[config.mk]
export PLATFORM = asap7
export DESIGN_NAME = seq_responder
export DESIGN_NICKNAME = d
export VERILOG_FILES = /design/src/rtl/seq_responder.sv
export SDC_FILE = /design/constraint.sdc
export NUM_CORES = 1
export LEC_CHECK = 0
export BUFFER_PORTS_ARGS = -buffer_cell BUFx2_ASAP7_75t_R
export CAP_MARGIN = 20
export CORE_UTILIZATION = 60
export CORNER = BC
export CTS_CLUSTER_DIAMETER = 40
export DETAILED_ROUTE_END_ITERATION = 6
export GPL_TIMING_DRIVEN = 0
export PLACE_DENSITY = 0.91
export SLEW_MARGIN = 25
export SYNTH_ARGS = -nofsm -noshare
export SYNTH_HDL_FRONTEND = slang
export SYNTH_SLANG_ARGS = --single-unit
[constraint.sdc]
# times in ps, capacitances in fF
create_clock -name CLK -period 315 [get_ports CLK]
set_clock_uncertainty 15 [all_clocks]
set_input_delay 31.5 -clock CLK [delete_from_list [all_inputs] [get_ports CLK]]
set_output_delay 31.5 -clock CLK [all_outputs]
set_load 1 [all_outputs]
[src/rtl/seq_responder.sv]
// Sequence responder: recognises C ##1 B[*1:BMAX] ##1 A and answers with JLEN cycles of J then one K.
// Define SEQ_RESPONDER_STATS_EN to add the saturating PASS_CNT / ABORT_CNT statistics outputs.
module seq_responder #(
  parameter int JLEN = 4,
  parameter int BMAX = 3
) (
  input  logic       CLK,
  input  logic       RESET,
  input  logic       A,
  input  logic       B,
  input  logic       C,
  input  logic       X,
  output logic       J,
  output logic       K,
  output logic       BUSY
`ifdef SEQ_RESPONDER_STATS_EN
  ,
  output logic [7:0] PASS_CNT,
  output logic [7:0] ABORT_CNT
`endif
);

  localparam logic [2:0] BMAX_V = 3'(BMAX);
  localparam logic [3:0] JLEN_V = 4'(JLEN);

  typedef enum logic [2:0] {
    IDLE,
    GOT_C,
    GOT_B,
    RESP_J,
    RESP_K
  } state_t;

  state_t     state;
  state_t     state_n;
  logic [2:0] bcnt;
  logic [2:0] bcnt_n;
  logic [3:0] jcnt;
  logic [3:0] jcnt_n;

  // X overrides everything; inputs A/B/C are ignored once a response has started.
  always_comb begin
    state_n = state;
    bcnt_n  = bcnt;
    jcnt_n  = jcnt;
    if (X) begin
      state_n = IDLE;
      bcnt_n  = '0;
      jcnt_n  = '0;
    end else begin
      case (state)
        IDLE: begin
          bcnt_n = '0;
          jcnt_n = '0;
          if (C) state_n = GOT_C;
        end
        GOT_C: begin
          if (B) begin
            state_n = GOT_B;
            bcnt_n  = 3'd1;
          end else if (C) begin
            state_n = GOT_C;
          end else begin
            state_n = IDLE;
          end
        end
        GOT_B: begin
          if (A) begin
            state_n = RESP_J;
            jcnt_n  = 4'd1;
          end else if (B && (bcnt < BMAX_V)) begin
            bcnt_n = bcnt + 3'd1;
          end else if (C) begin
            state_n = GOT_C;
          end else begin
            state_n = IDLE;
          end
        end
        RESP_J: begin
          if (jcnt < JLEN_V) jcnt_n = jcnt + 4'd1;
          else               state_n = RESP_K;
        end
        RESP_K: state_n = IDLE;
        default: state_n = IDLE;
      endcase
    end
  end

  // Outputs are decoded from the next state so they appear right after the deciding edge.
  always_ff @(posedge CLK or posedge RESET) begin
    if (RESET) begin
      state <= IDLE;
      bcnt  <= '0;
      jcnt  <= '0;
      J     <= 1'b0;
      K     <= 1'b0;
      BUSY  <= 1'b0;
    end else begin
      state <= state_n;
      bcnt  <= bcnt_n;
      jcnt  <= jcnt_n;
      J     <= (state_n == RESP_J);
      K     <= (state_n == RESP_K);
      BUSY  <= (state_n == RESP_J) || (state_n == RESP_K);
    end
  end

`ifdef SEQ_RESPONDER_STATS_EN
  always_ff @(posedge CLK or posedge RESET) begin
    if (RESET) begin
      PASS_CNT  <= '0;
      ABORT_CNT <= '0;
    end else begin
      if ((state_n == RESP_K) && (state != RESP_K) && (PASS_CNT != 8'hFF))
        PASS_CNT <= PASS_CNT + 8'd1;
      if (X && (state != IDLE) && (ABORT_CNT != 8'hFF))
        ABORT_CNT <= ABORT_CNT + 8'd1;
    end
  end
`endif

endmodule

* Yosys cells after proc, flatten, opt, wreduce, memory -nomap -nowiden
Cells that the tools add are included.
Storage, ports and cells: memories 0, register bits 13, logic and storage cells 44, bits in latches 0, input port bits 6, output and inout bits 3, memory bits (read-only) 0, memory bits (writable) 0
Cells by class: magnitude comparators 2, shift-type cells 0, mux-type cells 17, bitwise logic cells 0, multipliers 0, reductions and logical operators 7, eq/ne operators 10, div/mod/pow operators 0, add/sub/neg operators 2
Operator list (number):
- 3-bit two-way mux | 9
- 3-bit inequality test, second input constant | 5
- 4-bit two-way mux | 3
- 3-bit one-hot mux with 4 select lines | 1
- 4-bit one-hot mux with 3 select lines | 1
- 3-bit by 2-bit == test with 1-bit output, second input constant | 3
- 3-bit one-hot mux with 3 select lines | 1
- 4-bit nonzero test | 2
- 4-bit by 1-bit adder with 4-bit output, second input constant | 1
- 4-bit by 3-bit less-than comparator with 1-bit output, second input constant | 1
- 4-bit AND reduction | 1
- 3-bit by 1-bit adder with 3-bit output, second input constant | 1
- 3-bit by 1-bit == test with 1-bit output, second input constant | 1
- 3-bit == test, second input constant | 1
- 3-bit logical NOT | 1
- 3-bit by 2-bit less-than comparator with 1-bit output, second input constant | 1
- 3-bit AND reduction | 1
- 2-bit two-way mux | 1
- 1-bit logical AND | 1
- 1-bit logical OR | 1
- 1-bit two-way mux | 1

* Logic depth before layout (Yosys ltp)
Gate-level depths: netlist of the first run.
word-level depth 8, depth in mapped cells 6, depth with buffers taken out 5

* Worst setup path before layout of the first run
OpenSTA, ideal clock, no wires.
kind register to register, start point register bcnt[2], end point register BUSY, library setup time 14.6 ps, buffers on the path 0, path slack 124.6 ps, period minus slack after synthesis 190.4 ps, data required time 285.4 ps, arrival 160.8 ps, stages on the path, launching flop included 6, cell sequence DFFASRHQNx1 -> OA211x2 -> OR5x1 -> OA211x2 -> AOI21x1 -> OR2x2
Between the ends: word-level cells in the longest chain between the ends 8, elaborated cells on any way between the ends 9, classes of those cells 1 x order compare; 2 x eq/ne; 4 x mux; 2 x reduce/logical
RTL lines:
- start: declaration | RTL line 36 | logic [2:0] bcnt;
- start signal: assignment | RTL line 100 | bcnt <= bcnt_n;
- 3-bit by 2-bit less-than comparator with 1-bit output * | RTL line 71 | end else if (B && (bcnt < BMAX_V)) begin
- 1-bit logical AND * | RTL line 71
- 3-bit two-way mux * | RTL line 71
- 3-bit two-way mux * | RTL line 68 | if (A) begin
- 3-bit one-hot mux with 4 select lines * | RTL line 51 | case (state)
- 3-bit two-way mux * | RTL line 46 | if (X) begin
- 3-bit by 2-bit == test with 1-bit output / 3-bit == test (equally long branches) | RTL line 104 | BUSY <= (state_n == RESP_J) || (state_n == RESP_K);
- 1-bit logical OR * | RTL line 104
- end signal: assignment | RTL line 104
- end: declaration | RTL line 15 | output logic BUSY
Every way passes the cells marked *; elsewhere a longest branch is shown, timed or not. A chain may end at the register's enable or synchronous reset.

* Worst setup path after layout of the first run
Ends and elaborated chain as after synthesis.

==> impl_metrics.json, run 1 <==
{
  "grt.total_usage_pct": 5.92,
  "ctsResizeCount": 0,
  "r2r_start": "bcnt[2]$_DFFE_PP0P_",
  "min_path_type": "in2async",
  "crit_chain": "OA211x2 -> OR5x1 -> OA211x2 -> AOI21x1 -> OR2x2",
  "h-tree-depth": 1,
  "synth_warnings": 1,
  "fmax_ghz": 4.99,
  "seqCellArea_um2": 4.55,
  "clkSlewWorstSetupHoldPaths_ps": 16,
  "clockRootBuffer": "BUFx2",
  "vias_per_cell": 5.91,
  "dp_hpwl_um": 128,
  "finalPower_mw": 0.0930,
  "ys_ff_latch": 12,
  "p_leak_nw": 5.66,
  "crit_path_top_delay_cell": "DFFASRHQNx1",
  "synthCells": 76,
  "grt-ovfl-total": 0,
  "firstDrtPassIters": 2,
  "worstSetupStartpointType": "flop",
  "crit_arrival_ps": 201,
  "relSlewSlack_pct": 76.6,
  "antennaDiodeCount": 0,
  "critPathMaxFanout": 3,
  "coreArea_um2": 16.6,
  "finalMaxSlewViolations": 0,
  "cts_tree": "built",
  "grt_max_degree": 13,
  "cp_num_buf_inv": 0,
  "die_area_um2": 37.8,
  "powerDensity_mw_per_mm2": 7440,
  "clock_latency_ps": 29,
  "r2r_end": "BUSY$_DFF_PP0_",
  "grt_pass1_vias": 694,
  "area_growth_pct": 20.9,
  "multiInputGateArea_um2": 4.88,
  "max_stage_delay_ps": 45,
  "wl_per_cell_um": 1.26,
  "ioPinCount": 9,
  "rows": 15,
  "wl_m3_um": 79,
  "min_period_ps": 200,
  "rsz0062_at_grt": "no",
  "cp.required_ps": 315,
  "synth_seq_area_share_pct": 44.0,
  "gp_congestion": 0.472,
  "syn_area_um2": 10.3,
  "syn_area_per_cell_um2": 0.136,
  "dieWidth_um": 6.15,
  "drc": 0,
  "cp-end-kind": "flop",
  "cap_violations": 0,
  "wl_um": 161,
  "final_hold_viol_count": 0,
  "clkSinkCount": 12,
  "period_share_pct": 63.6,
  "setup_tns_ps": 0,
  "path_class": "reg2reg",
  "grt_pass1_wl_um": 279,
  "cts_hold_buf": 0,
  "ys_types": 22,
  "finalSetupViolations": 0,
  "drtIter0Drc": 20,
  "crit_top_cell": "OA211x2",
  "m4WireLength_um": 18,
  "rr_worst_depth": 5,
  "drt.antenna.violating_nets": 0,
  "final.fill_count": 87,
  "status": "completed",
  "worstMarginPinSlew_ps": 75.0,
  "clock_path_buffers": 2,
  "drive_gt1_share_pct": 29.6,
  "peakVddDrop_uv": 3620,
  "cts_made_buffers": 3,
  "die-height_um": 6.15,
  "r2r_slack_ps": 115,
  "portBuffers": 8,
  "critPathTopFamily": "compound AO/OA/AOI/OAI gates",
  "floorplan.initialDensity_pct": 62.2,
  "post-cts-setup-buffers": 0,
  "nNetsFinal": 106,
  "vias": 757,
  "wirelength_m2_um": 59
}
## where the power goes
part	leakage, nW	internal [mW]	switching [mW]
combinational	4.32	0.0115	0.0146
clock	0.130	0.0129	0.0171
sequential	1.22	0.0357	0.00128
## sequential cells by signal (all words and copies together), names as in the netlist
| signal | count |
|---|---|
| state | 2 |
| jcnt | 4 |
| K | 1 |
| bcnt | 3 |
| J | 1 |
| BUSY | 1 |
## layer usage
metal / track usage [%] / share of wire, % / up-vias
M5: 1.94 / 2.5 / 0
M6: 0 / 0 / 0
M3: 11.6 / 49 / 52
M7: 0 / 0 / -
M2: 14.0 / 37 / 415
M4: 1.54 / 11 / 4
M1: - / - / 286
## layout by cell type (no fill, tap or decap)
cell          n
OA211x2       3
AO21x1        6
OR5x1         2
AND3x1        2
TIEHIx1      12
OR2x2         3
AND5x2        1
DFFASRHQNx1  12
BUFx3         2
OR4x1         2
INVx2         1
OR3x1         2
BUFx2        11
AOI21x1       3
BUFx6f        1
NAND2x1       6
INVx1        11
NAND3x1       1
OA21x2        5
AND2x2        2
OAI21x1       2
AND4x1        1
NOR2x1        7
## logic make-up after synthesis
logic type / synth area share [%]
and+or+nand+nor: 28.2
AOI/OAI and AO/OA: 19.0
buffers and inverters: 8.32
DFF: 44.0
other: 0.423
## final cells by class
| type | count | area share (%) |
|---|---|---|
| clock buffer | 3 | 1.75 |
| buffer | 3 | 2.57 |
| tap | 30 | 7.00 |
| tie | 12 | 4.20 |
| sequential | 12 | 36.4 |
| inverter | 12 | 4.32 |
| multi-input combinational | 48 | 39.1 |
| timing repair buffer | 8 | 4.67 |
## how the worst max path moves through the flow
stage / end / from / depth (start not counted)
after CTS: BUSY$_DFF_PP0_ / bcnt[2]$_DFFE_PP0P_ / 5
final: BUSY$_DFF_PP0_ / bcnt[2]$_DFFE_PP0P_ / 5
after global placement: BUSY$_DFF_PP0_ / B / 6
after detailed placement: BUSY$_DFF_PP0_ / B / 6
after global routing: BUSY$_DFF_PP0_ / bcnt[2]$_DFFE_PP0P_ / 5
after floorplan: BUSY$_DFF_PP0_ / bcnt[2]$_DFFE_PP0P_ / 5
## synth_stat cells
cell,number,share of area (%)
INVx2,1,0.56
OR4x1,2,2.0
AND3x1,2,1.7
OR3x1,2,1.7
BUFx6f,1,1.4
AND4x1,1,0.99
NAND3x1,1,1.6
OR2x2,3,2.5
AOI21x1,3,3.4
NOR2x1,7,5.9
INVx1,11,4.7
OA21x2,5,4.9
NAND2x1,6,5.1
AND5x2,1,2.8
DFFASRHQNx1,12,44
TIEHIx1,1,0.42
BUFx3,2,1.7
AO21x1,6,5.1
OA211x2,3,3.4
OR5x1,2,2.3
OAI21x1,2,2.3
AND2x2,2,1.7
## stage by stage
stage	hold WS, ps	instances	worst slack, ps	util [%]	area, µm²
global route	1.16	128	113	75.2	12.5
detailed placement	24.2	125	118	73.9	12.3
finish	1.14	128	115	75.2	12.5
CTS	1.16	128	116	75.2	12.5
global placement	24.1	125	119	73.9	12.3
floorplan	12.2	87	125	-	10.8
No activity file was read; power rests on OpenSTA's default activity.
==> run 2, diff against run 1 <==
- ABC_AREA: not set -> 1
- CORE_UTILIZATION: 60 -> 58
- PLACE_DENSITY: 0.91 -> 0.87
- clock period: 315 -> 210 ps (I/O delays scaled with it)
==> impl_metrics.json, run 2 <==
{
  "powerDensity_mw_per_mm2": 10800,
  "grt.total_usage_pct": 6.35,
  "drive_gt1_share_pct": 24.8,
  "synthCells": 105,
  "largest_reg_flops": 4,
  "clock_latency_ps": 30,
  "post-place-cells": 157,
  "cap_violations": 0,
  "firstDrtPassIters": 2,
  "grt-busiest-layer": "M2",
  "cts_made_buffers": 3,
  "final_cell_mix": "NAND2x1, INVx1, DFFASRHQNx1, TIEHIx1, BUFx2",
  "die-height_um": 6.89,
  "r2r_slack_ps": 21,
  "worstMarginPinSlew_ps": 71.5,
  "grt_max_degree": 13,
  "mostFrequentLayoutCell": "NAND2x1",
  "grt_pass1_vias": 906,
  "ioPinCount": 9,
  "crit_chain": "NAND2x2 -> NOR2x2 -> NAND2x2 -> INVx2 -> AOI21x1 -> NAND2x1 -> NAND2x1",
  "hold_start": "X",
  "grt-ovfl-total": 0,
  "finalMaxSlewViolations": 0,
  "async_flop_share_pct": 100,
  "cp.required_ps": 213,
  "drc": 0,
  "critPathMaxFanout": 4,
  "worstSetupStartpointType": "flop",
  "path_class": "reg2reg",
  "h-tree-depth": 1,
  "min_path_type": "in2reg",
  "whs_ps": 1.47,
  "peakVddDrop_uv": 3210,
  "hold_end": "state[0]$_DFF_PP0_",
  "synth_area_leader_cell": "DFFASRHQNx1",
  "relSlewSlack_pct": 77.7,
  "crit_arrival_ps": 192,
  "synth.area.top_cells": "DFFASRHQNx1, NAND2x1, NOR2x1, OAI21x1, NAND3x1",
  "clkSinkCount": 12,
  "synth_common_cells": "NAND2x1, INVx1, DFFASRHQNx1, NOR2x1, OAI21x1",
  "clkSlewWorstSetupHoldPaths_ps": 16,
  "ys_types": 24,
  "clockRootBuffer": "BUFx2",
  "use_m4_pct": 1.54,
  "ys_ff_latch": 12,
  "synth_seq_area_share_pct": 32.8,
  "max_flop_register": "jcnt",
  "crit_path_top_delay_cell": "DFFASRHQNx1",
  "whs_path_depth": 3,
  "gp_congestion": 0.485,
  "dieWidth_um": 6.89,
  "die_area_um2": 47.5,
  "syn_area_per_cell_um2": 0.132,
  "use_m3_pct": 13.0,
  "drtIter0Drc": 18,
  "clock_path_buffers": 2,
  "netlist.area_leader.share_pct": 32.8,
  "ctsResizeCount": 0,
  "rows": 17,
  "drt.antenna.violating_nets": 0,
  "portBuffers": 7,
  "r2r_end": "bcnt[1]$_DFFE_PP0P_",
  "cts_tree": "built",
  "grtUsagem2_pct": 14.2,
  "wl_um": 231,
  "dp_hpwl_um": 170,
  "fmax_ghz": 5.28,
  "coreArea_um2": 22.3,
  "area_growth_pct": 18.2,
  "synth_flop_cell": "DFFASRHQNx1",
  "setup_tns_ps": 0,
  "antennaDiodeCount": 0,
  "rr_worst_depth": 7,
  "vias": 900,
  "finalNonFillerCells": 163,
  "status": "completed",
  "period_share_pct": 90.2,
  "max_stage_delay_ps": 64,
  "r2r_start": "K$_DFF_PP0_",
  "reg_top3": "jcnt: 4 flops, bcnt: 3 flops, state: 2 flops",
  "wl_per_cell_um": 1.42,
  "synth.most_common_cell": "NAND2x1",
  "grt_pass1_wl_um": 393,
  "syn_area_um2": 13.9,
  "rsz0062_at_grt": "no",
  "final_hold_viol_count": 0,
  "cp-end-kind": "flop",
  "nNetsFinal": 136,
  "min_period_ps": 189,
  "p_leak_nw": 8.21,
  "floorplan.initialDensity_pct": 62.2,
  "vias_per_cell": 5.52,
  "finalSetupViolations": 0,
  "synth_warnings": 1
}
-- run 2: kinds of logic (layout without fill, tap and decap cells) --
family | after synthesis | in the layout | share of synthesized area (%)
AND/OR/NAND/NOR | 50 | 50 | 39.3
buffers and inverters | 22 | 35 | 9.77
AO/OA/AOI/OAI | 17 | 17 | 14.4
flip-flops | 12 | 12 | 32.8
XOR/XNOR | 3 | 3 | 3.47
other | 1 | 12 | 0.315
-- run 2: per-layer routing --
metal	wire length, µm	vias up
M2	90	496
M6	0	0
M4	16	6
M5	5	0
M1	-	351
M3	118	47
M7	0	-
-- run 2: worst max path at each step --
| stage | from | to | slack, ps | depth (start not counted) |
|---|---|---|---|---|
| finish | K$_DFF_PP0_ | bcnt[1]$_DFFE_PP0P_ | 21 | 7 |
| floorplan | K$_DFF_PP0_ | bcnt[0]$_DFFE_PP0P_ | 34 | 7 |
| global placement | K$_DFF_PP0_ | bcnt[1]$_DFFE_PP0P_ | 27 | 7 |
| global route | K$_DFF_PP0_ | bcnt[1]$_DFFE_PP0P_ | 16 | 7 |
| CTS | K$_DFF_PP0_ | bcnt[1]$_DFFE_PP0P_ | 24 | 7 |
| detailed placement | K$_DFF_PP0_ | bcnt[1]$_DFFE_PP0P_ | 26 | 7 |
-- run 2: timing repair --
item,4_1_cts,5_1_grt
hold buffers,2,0
hold endpoints to repair,13,0
setup buffers,0,0
-- run 2: area by class of cell --
cell class                      instances  area [µm²]
Multi-Input combinational cell         70        7.93
Clock buffer                            4       0.394
Fill cell                             109        5.90
Tap cell                               34       0.991
Timing Repair Buffer                    9       0.656
Inverter                               19       0.948
Sequential cell                        12        4.55
Buffer                                  3       0.408
Tie cell                               12       0.525
-- run 2: stage by stage --
step | total power, mW | instance area, µm² | utilization [%] | worst slack (ps)
global route | 0.183 | 16.4 | 73.5 | 16.3
detailed placement | 0.108 | 15.9 | 71.1 | 25.8
global placement | 0.108 | 15.9 | 71.1 | 26.7
CTS | 0.176 | 16.4 | 73.5 | 24.2
floorplan | 0.102 | 14.4 | - | 34.3
finish | 0.178 | 16.4 | 73.5 | 20.7
-- run 2: report_power, final --
| group | total (mW) | internal (mW) | switching (mW) | leakage [nW] |
|---|---|---|---|---|
| logic | 0.0530 | 0.0183 | 0.0347 | 6.71 |
| registers | 0.0555 | 0.0533 | 0.00218 | 1.21 |
| clock network | 0.0693 | 0.0405 | 0.0288 | 0.283 |
-- run 2: critical path: cells and delay by family, from the launching register on --
kind / cells / cell delay (ps)
and+or+nand+nor: 5 / 74
DFF: 1 / 64
AOI/OAI and AO/OA: 1 / 16
buffers and inverters: 1 / 7
